$ cat src/rtl/display_scan_ctrl_pkg.sv
// Shared constants and helpers for the multiplexed 7-segment scan controller.
package display_scan_ctrl_pkg;

    typedef logic [6:0] seg_t;

    localparam seg_t SEG_BLANK = 7'b0000000;
    localparam seg_t SEG_ALL   = 7'b1111111;
    localparam seg_t SEG_ZERO  = 7'b1111110;

    // Counter/index width that stays at least one bit for tiny ranges.
    function automatic int idx_width(input int n);
        return (n > 1) ? $clog2(n) : 1;
    endfunction

endpackage

$ cat src/rtl/display_scan_ctrl_if.sv
// Datapath-side and pin-side signals of the display scan controller.
interface display_scan_ctrl_if #(
    parameter int N_DIGITS = 4
);
    logic [4*N_DIGITS-1:0] Digits;
    logic                  Load;
    logic                  LZ_EN;
    logic                  LT;
    logic                  BI;
    logic [6:0]            Seg;
    logic [N_DIGITS-1:0]   An;
    logic                  Frame;

    modport master (
        output Digits, Load, LZ_EN, LT, BI,
        input  Seg, An, Frame
    );

    modport slave (
        input  Digits, Load, LZ_EN, LT, BI,
        output Seg, An, Frame
    );
endinterface

$ cat src/rtl/bcd7seg_dec.sv
// Combinational BCD to 7-segment {a..g} decoder with lamp-test and blanking.
module bcd7seg_dec
    import display_scan_ctrl_pkg::*;
(
    input  logic [3:0] bcd,
    input  logic       lt,
    input  logic       bi_n,
    output seg_t       seg
);

    always_comb begin
        seg = SEG_ZERO;
        case (bcd)
            4'd0:    seg = 7'b1111110;
            4'd1:    seg = 7'b0110000;
            4'd2:    seg = 7'b1101101;
            4'd3:    seg = 7'b1111001;
            4'd4:    seg = 7'b0110011;
            4'd5:    seg = 7'b1011011;
            4'd6:    seg = 7'b1011111;
            4'd7:    seg = 7'b1110000;
            4'd8:    seg = 7'b1111111;
            4'd9:    seg = 7'b1110011;
            default: seg = SEG_ZERO;
        endcase
        if (!bi_n) seg = SEG_BLANK;
        // Lamp test wins over blanking so a dark display can still be checked.
        if (lt) seg = SEG_ALL;
    end

endmodule

$ cat src/rtl/display_scan_ctrl.sv
// Time-multiplexed N-digit 7-segment scan with frame-synchronous double buffer,
// leading-zero suppression and a per-slot anti-ghosting guard.
module display_scan_ctrl
    import display_scan_ctrl_pkg::*;
#(
    parameter int N_DIGITS = 4,
    parameter int PRESCALE = 50000,
    parameter int GUARD    = 2
) (
    input  logic               clk,
    input  logic               rst_n,
    display_scan_ctrl_if.slave dsp
);

    localparam int IDX_W = idx_width(N_DIGITS);
    localparam int PS_W  = idx_width(PRESCALE);

    logic [PS_W-1:0]       presc_q, presc_d;
    logic [IDX_W-1:0]      idx_q, idx_d;
    logic [4*N_DIGITS-1:0] pend_q, pend_d;
    logic [4*N_DIGITS-1:0] act_q, act_d;
    seg_t                  seg_q, seg_d;
    logic [N_DIGITS-1:0]   an_q, an_d;
    logic                  frame_q, frame_d;

    logic                  slot_end;
    logic                  wrap;
    logic                  in_guard;
    logic [3:0]            nib;
    logic [N_DIGITS-1:0]   lz_mask;
    logic                  zero_run;
    logic                  lz_blank;
    logic                  bi_eff_n;
    seg_t                  dec_seg;

    always_comb begin
        slot_end = (presc_q == PS_W'(PRESCALE - 1));
        wrap     = slot_end && (idx_q == IDX_W'(N_DIGITS - 1));
        presc_d  = slot_end ? '0 : presc_q + 1'b1;
        idx_d    = idx_q;
        if (slot_end) idx_d = wrap ? '0 : idx_q + 1'b1;
        // Active only changes at the frame boundary, so a frame never tears.
        act_d    = wrap ? pend_q : act_q;
        pend_d   = dsp.Load ? dsp.Digits : pend_q;
        frame_d  = wrap;
    end

    always_comb begin
        nib = '0;
        for (int i = 0; i < N_DIGITS; i++) begin
            if (idx_q == IDX_W'(i)) nib = act_q[4*i +: 4];
        end
    end

    // lz_mask[i] is set when digits N_DIGITS-1 down to i are all zero.
    always_comb begin
        lz_mask  = '0;
        zero_run = 1'b1;
        for (int i = N_DIGITS - 1; i >= 1; i--) begin
            zero_run   = zero_run && (act_q[4*i +: 4] == 4'd0);
            lz_mask[i] = zero_run;
        end
        lz_blank = dsp.LZ_EN && lz_mask[idx_q];
        bi_eff_n = dsp.BI && !lz_blank;
    end

    bcd7seg_dec u_dec (
        .bcd  (nib),
        .lt   (dsp.LT),
        .bi_n (bi_eff_n),
        .seg  (dec_seg)
    );

    always_comb begin
        in_guard = (32'(presc_q) < 32'(GUARD));
        an_d     = in_guard ? '0 : (N_DIGITS'(1) << idx_q);
        seg_d    = in_guard ? SEG_BLANK : dec_seg;
    end

    always_ff @(posedge clk) begin
        if (!rst_n) begin
            presc_q <= '0;
            idx_q   <= '0;
            pend_q  <= '0;
            act_q   <= '0;
            seg_q   <= SEG_BLANK;
            an_q    <= '0;
            frame_q <= 1'b0;
        end else begin
            presc_q <= presc_d;
            idx_q   <= idx_d;
            pend_q  <= pend_d;
            act_q   <= act_d;
            seg_q   <= seg_d;
            an_q    <= an_d;
            frame_q <= frame_d;
        end
    end

    assign dsp.Seg   = seg_q;
    assign dsp.An    = an_q;
    assign dsp.Frame = frame_q;

endmodule

$ cat src/flat_wrapper.sv
// flat-port wrapper written by rule: the top's interface ports become plain ports
module display_scan_ctrl_flat import display_scan_ctrl_pkg::*;
#(
    parameter int N_DIGITS = 4,
    parameter int PRESCALE = 50000,
    parameter int GUARD    = 2
)
  (clk, rst_n, dsp_Digits, dsp_Load, dsp_LZ_EN, dsp_LT, dsp_BI, dsp_Seg, dsp_An, dsp_Frame);
  display_scan_ctrl_if #(.N_DIGITS(N_DIGITS)) dsp_i ();
  input  logic clk;
  input  logic rst_n;
  input wire logic [$bits(dsp_i.Digits)-1:0] dsp_Digits;
  input wire logic [$bits(dsp_i.Load)-1:0] dsp_Load;
  input wire logic [$bits(dsp_i.LZ_EN)-1:0] dsp_LZ_EN;
  input wire logic [$bits(dsp_i.LT)-1:0] dsp_LT;
  input wire logic [$bits(dsp_i.BI)-1:0] dsp_BI;
  output wire logic [$bits(dsp_i.Seg)-1:0] dsp_Seg;
  output wire logic [$bits(dsp_i.An)-1:0] dsp_An;
  output wire logic [$bits(dsp_i.Frame)-1:0] dsp_Frame;
  assign dsp_i.Digits = dsp_Digits;
  assign dsp_i.Load = dsp_Load;
  assign dsp_i.LZ_EN = dsp_LZ_EN;
  assign dsp_i.LT = dsp_LT;
  assign dsp_i.BI = dsp_BI;
  assign dsp_Seg = dsp_i.Seg;
  assign dsp_An = dsp_i.An;
  assign dsp_Frame = dsp_i.Frame;
  display_scan_ctrl #(.N_DIGITS(N_DIGITS), .PRESCALE(PRESCALE), .GUARD(GUARD)) u_core (.clk(clk), .rst_n(rst_n), .dsp(dsp_i));
endmodule
$ cat config.mk
export PLATFORM = ihp-sg13g2
export DESIGN_NAME = display_scan_ctrl_flat
export DESIGN_NICKNAME = d
export VERILOG_FILES = /design/src/rtl/display_scan_ctrl_pkg.sv /design/src/rtl/display_scan_ctrl_if.sv /design/src/rtl/bcd7seg_dec.sv /design/src/rtl/display_scan_ctrl.sv /design/src/flat_wrapper.sv
export SDC_FILE = /design/constraint.sdc
export NUM_CORES = 1
export LEC_CHECK = 0
export ABC_AREA = 1
export BUFFER_PORTS_ARGS = -buffer_cell sg13g2_buf_2
export CAP_MARGIN = 20
export CORE_UTILIZATION = 25
export CTS_CLUSTER_DIAMETER = 50
export DETAILED_ROUTE_END_ITERATION = 8
export PLACE_DENSITY = 0.47
export SLEW_MARGIN = 15
export SYNTH_ARGS = -nofsm -noshare
export SYNTH_HDL_FRONTEND = slang
export SYNTH_SLANG_ARGS = --single-unit
$ cat constraint.sdc
create_clock -name clk -period 1.5 [get_ports clk]
set_input_delay 0.075 -clock clk [delete_from_list [all_inputs] [get_ports clk]]
set_output_delay 0.075 -clock clk [all_outputs]
set_load 0.05 [all_outputs]
==> results of run 1 <==
-- sequential cells by signal (all words and copies together) (netlist names) --
signal / cells
u_core.act_q: 16
u_core.pend_q: 16
u_core.presc_q: 16
u_core.dsp.Seg: 7
u_core.dsp.An: 4
u_core.idx_q: 2
u_core.dsp.Frame: 1
-- report_power, final --
group | switching, mW | internal, mW
clock | 0.595 | 1.59
sequential | 0.0152 | 2.30
combinational | 0.0981 | 0.0709
-- routing by layer --
metal / track usage [%] / share of wire [%] / up-vias
Metal4: 0 / 0.56 / 0
Metal3: 6.655 / 46 / 10
Metal2: 9.455 / 53 / 968
Metal1: - / - / 1350
Metal5: 0 / 0 / -
-- cell usage after synthesis --
cell / count
a21oi_1: 30
a22oi_1: 2
and2_1: 1
buf_1: 9
buf_2: 2
dfrbpq_1: 62
inv_1: 61
inv_2: 1
nand2_1: 46
nand2_2: 2
nand2b_1: 3
nand3_1: 9
nand4_1: 2
nor2_1: 30
nor2b_1: 3
nor2b_2: 2
nor3_1: 19
nor3_2: 4
nor4_1: 2
o21ai_1: 44
tiehi: 1
-- how the worst max path moves through the flow --
stage	cells after the start	slack [ps]	to
finish	9	80	u_core.presc_q[14]
global route	9	-40	u_core.presc_q[14]
CTS	9	50	u_core.presc_q[14]
detailed placement	8	60	u_core.act_q[14]
global placement	9	70	u_core.presc_q[14]
floorplan	9	190	u_core.presc_q[14]
-- metrics by stage --
stage          cell area (um^2)  total power [mW]  util (%)  setup WS [ps]
2_1_floorplan              5628             2.414         -          190.6
3_3_place_gp               5980             2.465     29.79          68.52
3_5_place_dp               5980             2.467     29.79          63.72
4_1_cts                    7034             4.709     35.04          54.69
5_1_grt                    7134             4.809     35.54         -39.42
6_report                   7134             4.670     35.54          84.99
-- repair_timing --
action | 4_1_cts | 5_1_grt
setup endpoints to repair | 0 | 20
endpoints found under the hold margin | 16 | 0
resized for setup | 0 | 12
hold buffers | 18 | 0
setup buffers | 0 | 8
-- cell type report --
cell class                 instances  area [um^2]  area share [%]
clock inverter                     2        10.89          0.1526
sequential                        62         3043           42.65
inverter                          62        342.9           4.807
timing repair buffer              77        796.5           11.16
tie                               62        450.0           6.307
multi-input combinational        199         1742           24.42
clock buffer                      17        749.3           10.50
-- worst max-delay path, stage by stage (launching register included) --
cell	delay, ps
dfrbpq_2	190
nand2_2	60
nor3_2	160
nand3_1	190
nor3_2	130
nand3_1	140
nor3_2	190
nand2_2	100
nand2_1	40
nor2b_2	90
-- logic make-up after synthesis --
family | synth area share (%)
other | 0.1400
AND/OR/NAND/NOR | 19.77
AO/OA/AOI/OAI | 13.36
flip-flops | 58.57
buffers and inverters | 8.153
-- cells in the final DEF, fill, tap and decap left out, drive strengths merged, types with 2 or more instances in the layout --
cell and count:
a21oi 30, a22oi 2, buf 76, dfrbpq 62, dlygate4sd3 18, inv 64
nand2 48, nand2b 3, nand3 9, nand4 2, nor2 30, nor2b 5
nor3 23, nor4 2, o21ai 44, tiehi 62
==> out/qor.yml, run 1 <==
synth:
  synthTopCellsByArea: "dfrbpq_1 (59%), o21ai_1 (7.7%), nand2_1 (6.4%)"
  netlist_area_um2: 5186
  ys_ff_latch: 62
  yosysUniqueCellTypes: 21
  ys_seq_area_share_pct: 58.57
  synth_area_per_cell_um2: 15.48
  synth_cells: 335
  synth_top_area_share_pct: 58.57
  ys_warn_count: 1
  synth.largest_area_cell: "dfrbpq_1"
route:
  wire_per_inst_um: 18.09
  wl_um: 8702
  metal4_length_um: 49
  drc: 0
  via_count: 2328
  vias_per_cell: 4.840
  wl_metal2_um: 4642
  metal3_length_um: 4009
  detail-route-antenna-nets: 0
  dr.pass1.iters: 4
  drt_iter0_markers: 42
power_and_ir_drop:
  power_density_nw_per_um2: 654.6
  leakagePower_nw: 841.1
  irDropWorstVdd_mv: 5.938
clocking:
  clock-sinks: 62
  clk_path_buf_depth: 2
  htree_levels: 4
  cts_inserted_buffers: 17
  path_clk_slew_ps: 30
  clk_latency_ps: 290
  tritoncts: "built"
  cts_root_buf: "buf_8"
global_route:
  grt_max_degree: 17
  grt_util_all_layers_pct: 3.960
  first_global_vias: 2464
  grt_antenna_before_repair: 0
  grt_overflow: 0
  grt_pass1_wl_um: 14200
floorplan:
  taps: 0
  start_util_pct: 25.83
  ioPinCount: 34
  core_um2: 20070
  die_h_um: 179.0
  die_w_um: 179.0
  num_rows: 37
  die_area_um2: 32050
place:
  dp.cells: 436
  io_buffer_count: 33
  globalplace.congestion: 0.4750
  dp_hpwl_um: 6724
timing:
  rsz0062_at_grt: "true"
  final.period_utilization_pct: 94.33
  skew_ps: 4.442
  setup_viol: 0
  tightest_slew_ps: 282.2
  slew_headroom_pct: 88.75
  slew_viol_final: 0
  whs_ps: 62.43
  fmax_ghz: 0.7067
  period_minus_slack_ps: 1415
  fin_setup_tns_ps: 0
  hold_violations: 0
  drv_fanout: 1
worst_setup_path:
  path_max_fanout: 5
  worst_ep_arrival_time_ps: 1580
  crit_type: "reg -> reg"
  start_kind: "flip-flop"
  required_ps: 1670
  end_kind: "flip-flop"
  reg2reg_to: "u_core.presc_q[14]"
  crit_start: "u_core.presc_q[1]"
  r2r_slack_ps: 80
  worst-r2r-cell-count: 9
  timing.rr.start: "u_core.presc_q[1]"
worst_hold_path:
  worstHoldPathType: "in -> reg"
  hp-start: "rst_n"
  whs_path_depth: 3
  whs_endpoint: "u_core.dsp.An[2]"
run_status:
  status: "finished with violations"
  violations: "fanout limit"
layout:
  antenna_cells: 0
  fillers: 1333
  nets: 503
  drive_above_1_share_pct: 15.18
  syn_to_final_growth_pct: 37.58
  finalNonFillerCells: 481
run:
  maxCapViolCount: 0
Note: power is estimated with default switching activity, not from simulation.
==> run 2, diff against run 1 <==
Settings changed: ABC_AREA 1 to 0, ABC_CLOCK_PERIOD_IN_PS from default to 1500.
==> run 2 against run 1 <==
Net effect: the run still ends with fanout limit unresolved; register-to-register slack improved by 60 ps; global-route usage decreased by 0.35 points; non-clock buffer count decreased by 23; critical path depth decreased by 3; synthesized cell count decreased by 21%; via count decreased by 15%; final cell count decreased by 20%; sequential power about the same; wire length decreased by 4.5%; largest power group unchanged; highest routed layer unchanged.
==> out/qor.yml, run 2 <==
layout:
  nets: 407  # -19%
  syn_to_final_growth_pct: 28.11
  fillers: 1390  # +4.3%
  multi_input_area_um2: 2172  # +25%
  layout_common_cells: "dfrbpq_1 (62), tiehi (62), and2_1 (39), buf_2 (35), mux2_1 (32)"
  drive_above_1_share_pct: 13.77  # -1.4 points
  finalNonFillerCells: 385  # -20%
  seq_area_um2: 3037  # -0.18%
  antenna_cells: 0  # unchanged
  reg_top3: "u_core.act_q: 16 flops, u_core.pend_q: 16 flops, u_core.presc_q: 16 flops"
power_and_ir_drop:
  p_clk_share_pct: 46.9  # about the same
  p_comb_share_pct: 3.4  # -0.2 points
  p_sw_share_pct: 14.94  # -0.23 points
  p_switching_uw: 696.0  # -1.8%
  pwr-share-seq_pct: 49.7  # +0.2 points
  p_int_mw: 3.961  # about the same
  power_density_nw_per_um2: 672.2  # +2.7%
  leakagePower_nw: 916.2  # +8.9%
  irDropWorstVdd_mv: 5.616  # -5.4%
timing:
  skew_ps: 7.092  # +2.649 ps
  final.period_utilization_pct: 90.15  # -4.2 points
  fmax_ghz: 0.7395  # +4.6%
  slew_viol_final: 0  # unchanged
  period_minus_slack_ps: 1352  # -62.70 ps
  drv_fanout: 1  # unchanged
  hold_violations: 0  # unchanged
  setup_viol: 0  # unchanged
  fin_setup_tns_ps: 0  # unchanged
  tightest_slew_ps: 268.2  # -13.99 ps
  rsz0062_at_grt: "false"
  slew_headroom_pct: 89.30  # +0.56 points
clocking:
  clk_path_buf_depth: 2  # unchanged
  htree_levels: 4  # unchanged
  cts_inserted_buffers: 17  # unchanged
  cts_root_buf: "buf_8"
  tritoncts: "built"
  cts_setup_buffers: 0  # unchanged
  clk_latency_ps: 290  # about the same
  path_clk_slew_ps: 30  # about the same
  clock-sinks: 62  # unchanged
synth:
  synthTopCellsByArea: "dfrbpq_1 (56%), mux2_1 (11%), and2_1 (6.5%)"
  ys_seq_area_share_pct: 56.16  # -2.4 points
  yosysUniqueCellTypes: 28  # +33%
  synth_common_cells: "dfrbpq_1 (62), and2_1 (39), mux2_1 (32), nor2_1 (16), nand2_1 (12)"
  synth_cells: 266  # -21%
  synth_most_common_cell: "dfrbpq_1"
  synth.largest_area_cell: "dfrbpq_1"
  ys_ff_latch: 62  # unchanged
  ys_warn_count: 1  # unchanged
  netlist_area_um2: 5409  # +4.3%
  synth_area_per_cell_um2: 20.33  # +31%
  synth_flop_cell: "dfrbpq_1"
  synth_top_area_share_pct: 56.16  # -2.4 points
global_route:
  first_global_vias: 2134  # -13%
  grt_util_all_layers_pct: 3.613  # -0.35 points
  grt_overflow: 0  # unchanged
  grt_pass1_wl_um: 13040  # -8.2%
  grt_antenna_before_repair: 0  # unchanged
  grt_max_degree: 17  # unchanged
floorplan:
  die_w_um: 182.1  # +1.7%
  start_util_pct: 25.72  # -0.11 points
  die_h_um: 182.1  # +1.7%
  ioPinCount: 34  # unchanged
  num_rows: 38  # +2.7%
  taps: 0  # unchanged
  die_area_um2: 33160  # +3.5%
  core_um2: 21030  # +4.8%
worst_setup_path:
  end_kind: "flip-flop"
  slowest_stage: "or4_1"
  crit_type: "reg -> reg"
  worst_ep_arrival_time_ps: 1520  # -60 ps
  required_ps: 1670  # about the same
  slowest_delay_ps: 320  # +130 ps
  path_max_fanout: 8  # +3
  path_cells: "and2_2, nand4_1, or4_1, buf_2, mux2_1, and2_1"
  start_kind: "flip-flop"
place:
  dp.cells: 363  # -17%
  dp_hpwl_um: 6403  # -4.8%
  io_buffer_count: 33  # unchanged
  globalplace.congestion: 0.4672  # -1.6%
route:
  vias_per_cell: 5.130  # +6.0%
  detail-route-antenna-nets: 0  # unchanged
  wl_um: 8311  # -4.5%
  dr.pass1.iters: 4  # unchanged
  via_count: 1975  # -15%
  drt_iter0_markers: 49  # +17%
  wire_per_inst_um: 21.59  # +19%
  drc: 0  # unchanged
run:
  maxCapViolCount: 0  # unchanged
worst_hold_path:
  worstHoldPathType: "in -> reg"
run_status:
  status: "finished with violations"
  violations: "fanout limit"
[run 2: changes by cell type after synthesis, moves of 5 or more]
cell / before / now
a21oi_1: 30 / 10
and2_1: 1 / 39
inv_1: 61 / 5
mux2_1: 0 / 32
nand2_1: 46 / 12
nand4_1: 2 / 7
nor2_1: 30 / 16
nor3_1: 19 / 8
nor4_1: 2 / 9
o21ai_1: 44 / 5
xnor2_1: 0 / 9
xor2_1: 0 / 9
[run 2: power groups by stage]
stage	clock network, mW	logic [mW]	registers (mW)
floorplan	0	0.0800	2.35
global placement	0	0.156	2.33
detailed placement	0	0.157	2.33
CTS	2.23	0.162	2.31
global route	2.29	0.177	2.32
finish	2.18	0.160	2.31
[run 2: cell families (layout without fill, tap and decap cells)]
logic type / Yosys count / after routing / synth area share, %
AND/OR/NAND/NOR: 113 / 113 / 19.02
flip-flops: 62 / 62 / 56.16
multiplexers: 36 / 36 / 13.55
buffers and inverters: 20 / 78 / 3.556
XOR/XNOR: 18 / 18 / 4.831
AO/OA/AOI/OAI: 16 / 16 / 2.751
other: 1 / 62 / 0.1342
[run 2: layer usage]
| layer | vias up | track usage, % | share of wire [%] | wire length, um |
|---|---|---|---|---|
| Metal2 | 820 | 8.613 | 53 | 4419 |
| Metal5 | - | 0 | 0 | 0 |
| Metal4 | 0 | 0 | 0.25 | 21 |
| Metal1 | 1147 | - | - | - |
| Metal3 | 8 | 6.097 | 47 | 3870 |
[run 2: final cells by class]
class / count / share of cell area [%]
clock buffers: 17 / 10.81
clock inverters: 2 / 0.1571
inverters: 5 / 0.3928
multi-input cells: 183 / 31.34
flip-flops and latches: 62 / 43.83
tie cells: 62 / 6.494
repair buffers: 54 / 6.965
[run 2: critical path, delay by kind of cell (launching register included)]
kind | cells | cell delay, ps
multiplexers | 1 | 150
flip-flops | 1 | 210
AND/OR/NAND/NOR | 4 | 690
buffers and inverters | 1 | 180
[run 2: path summary, 6_finish.rpt]
| check | startpoint | endpoint | slack [ps] | depth (start not counted) |
|---|---|---|---|---|
| setup / recovery | u_core.presc_q[8] | u_core.act_q[12] | 150 | 6 |
| hold / removal | dsp_Digits[8] | u_core.pend_q[8] | 40 | 3 |
| setup reg to reg | u_core.presc_q[8] | u_core.act_q[12] | 150 | 6 |
| hold reg to reg | u_core.idx_q[1] | u_core.dsp.An[3] | 310 | 2 |
[run 2: timing repair]
item | 4_1_cts | 5_1_grt
hold buffers | 3 | 0
resized for setup | 0 | 0
hold endpoints to repair | 4 | 0
[run 2: per-stage QoR]
stage          util [%]  power [mW]  instance area (um^2)  setup WS, ps  hold WS, ps
2_1_floorplan         -       2.433                  5851         282.7        172.2
3_3_place_gp      29.10       2.489                  6120         146.6        252.1
3_5_place_dp      29.10       2.491                  6120         143.1        251.2
4_1_cts           32.95       4.704                  6929         125.5        24.66
5_1_grt           32.95       4.783                  6929         34.00        13.05
6_report          32.95       4.658                  6929         147.7        42.67
==> run 3, diff against run 2 <==
Settings changed: CELL_PAD_IN_SITES_DETAIL_PLACEMENT from default to 1, CELL_PAD_IN_SITES_GLOBAL_PLACEMENT from default to 1, PLACE_DENSITY 0.47 to 0.53.
==> run 3 against run 2 <==
Net effect: the run still ends with fanout limit unresolved; utilization increased by 0.086 points; final cell count increased by 0.52%; worst hold slack improved by 3.6 ps; clock skew decreased by 2.8 ps; sequential cell count unchanged; sequential share of layout area decreased by 0.11 points; total power increased by 0.45%; die area unchanged; largest cell class unchanged.
==> out/qor.yml, run 3 (synthesized netlist as in run 2, its figures left out) <==
run_status:
  status: "finished with violations"
  violations: "fanout limit"
worst_setup_path:
  path_max_fanout: 8  # unchanged
  path_cells: "and2_2, nand4_1, or4_1, buf_2, mux2_1, and2_1"
  slowest_stage: "or4_1"
  slowest_delay_ps: 270  # -50 ps
  required_ps: 1680  # about the same
  path_delay_family: "simple AND/OR/NAND/NOR gates"
  crit_type: "reg -> reg"
  critPathBufInv: 1  # unchanged
  start_kind: "flip-flop"
  end_kind: "flip-flop"
  worst_ep_arrival_time_ps: 1500  # -20 ps
place:
  io_buffer_count: 33  # unchanged
  dp_hpwl_um: 6995  # +9.3%
  dp.cells: 365  # +0.55%
  globalplace.congestion: 0.4659  # -0.28%
timing:
  tightest_slew_ps: 259.7  # -8.491 ps
  hold_violations: 0  # unchanged
  period_minus_slack_ps: 1320  # -32.06 ps
  fmax_ghz: 0.7574  # +2.4%
  final.period_utilization_pct: 88.02  # -2.1 points
  drv_fanout: 1  # unchanged
  setup_viol: 0  # unchanged
  slew_viol_final: 0  # unchanged
  fin_setup_tns_ps: 0  # unchanged
  rsz0062_at_grt: "false"
  slew_headroom_pct: 89.64  # +0.34 points
  skew_ps: 4.308  # -2.784 ps
clocking:
  path_clk_slew_ps: 30  # about the same
  htree_levels: 4  # unchanged
  cts_root_buf: "buf_8"
  tritoncts: "built"
  ctsResizeCount: 0  # unchanged
  cts_inserted_buffers: 17  # unchanged
  clock-sinks: 62  # unchanged
  clk_path_buf_depth: 2  # unchanged
  clk_latency_ps: 290  # about the same
  cts_setup_buffers: 0  # unchanged
route:
  wl_metal2_um: 4927  # +11%
  wl_um: 9117  # +9.7%
  detail-route-antenna-nets: 0  # unchanged
  drt_iter0_markers: 44  # -10%
  metal4_length_um: 11  # -48%
  via_count: 2022  # +2.4%
  metal3_length_um: 4177  # +7.9%
  drc: 0  # unchanged
  vias_per_cell: 5.225  # +1.9%
  wire_per_inst_um: 23.56  # +9.1%
  dr.pass1.iters: 4  # unchanged
  routed.top_layer: "Metal4"
floorplan:
  die_h_um: 182.1  # unchanged
  die_w_um: 182.1  # unchanged
  die_area_um2: 33160  # unchanged
  core_um2: 21030  # unchanged
  start_util_pct: 25.72  # unchanged
  num_rows: 38  # unchanged
  ioPinCount: 34  # unchanged
  taps: 0  # unchanged
worst_hold_path:
  worstHoldPathType: "in -> reg"
layout:
  layout_common_cells: "dfrbpq_1 (62), tiehi (62), and2_1 (39), buf_2 (37), mux2_1 (32)"
  antenna_cells: 0  # unchanged
  syn_to_final_growth_pct: 28.45
  nets: 409  # +0.49%
  finalNonFillerCells: 387  # +0.52%
  drive_above_1_share_pct: 14.21  # +0.45 points
  reg_top3: "u_core.act_q: 16 flops, u_core.pend_q: 16 flops, u_core.presc_q: 16 flops"
global_route:
  grt_util_all_layers_pct: 4.003  # +0.39 points
  grt_max_degree: 17  # unchanged
  grt_overflow: 0  # unchanged
  first_global_vias: 2276  # +6.7%
  grt_pass1_wl_um: 14640  # +12%
  grt_antenna_before_repair: 0  # unchanged
run:
  maxCapViolCount: 0  # unchanged
power_and_ir_drop:
  irDropWorstVdd_mv: 13.31  # +140%
  p_sw_share_pct: 15.32  # +0.38 points
  p_switching_uw: 717.0  # +3.0%
  p_int_mw: 3.961  # about the same
  p_comb_share_pct: 3.5  # about the same
  power_density_nw_per_um2: 673.5  # +0.19%
  pwr-share-seq_pct: 49.4  # -0.3 points
  p_clk_share_pct: 47.1  # +0.2 points
  leakagePower_nw: 887.3  # -3.2%
run 3: cell count changes in the layout (fill, tap and decap cells not counted):
cell	delta
buf_2	+2
run 3: routing by layer:
layer | global-route usage (%) | vias up
Metal5 | 0 | -
Metal4 | 0 | 0
Metal3 | 6.678 | 4
Metal2 | 9.642 | 869
Metal1 | - | 1149
run 3: through the flow:
step	setup slack, ps	hold slack [ps]	total power [mW]	cell area, um^2	utilization [%]
6_report	179.8	46.29	4.679	6947	33.04
2_1_floorplan	282.7	172.2	2.433	5851	-
3_3_place_gp	179.0	264.3	2.490	6138	29.19
5_1_grt	48.66	22.51	4.827	6947	33.04
3_5_place_dp	160.0	265.6	2.492	6138	29.19
4_1_cts	148.4	26.90	4.743	6947	33.04
run 3: area by class of cell:
cell class | instances | area, um^2
clock inverters | 2 | 10.89
clock buffers | 17 | 749.3
inverters | 5 | 27.22
fillers | 1483 | 14080
tie cells | 62 | 450.0
repair buffers | 56 | 500.8
multi-input cells | 183 | 2172
flip-flops and latches | 62 | 3037
run 3: what timing repair did:
item / 4_1_cts / 5_1_grt
hold buffers: 3 / 0
hold endpoints to repair: 6 / 0
setup endpoints to repair: 0 / 0
run 3: worst reg2reg max path: stages, from the launching register on:
cell and delay, ps:
dfrbpq_1 210, and2_2 150, nand4_1 170, or4_1 270
buf_2 170, mux2_1 160, and2_1 80
run 3: final timing paths:
path,endpoint,cells past startpoint,slack [ps],startpoint
min reg2reg,u_core.dsp.An[1],1,270,u_core.idx_q[1]
min,u_core.pend_q[13],3,50,dsp_Digits[13]
max reg2reg,u_core.act_q[14],6,180,u_core.presc_q[8]
max,u_core.act_q[14],6,180,u_core.presc_q[8]
run 3: power by group through the flow:
stage	clock, mW	combinational, mW	sequential [mW]
after detailed placement	0	0.159	2.33
after CTS	2.27	0.164	2.31
after global placement	0	0.157	2.33
after global routing	2.33	0.182	2.32
after floorplan	0	0.0800	2.35
final	2.20	0.162	2.31
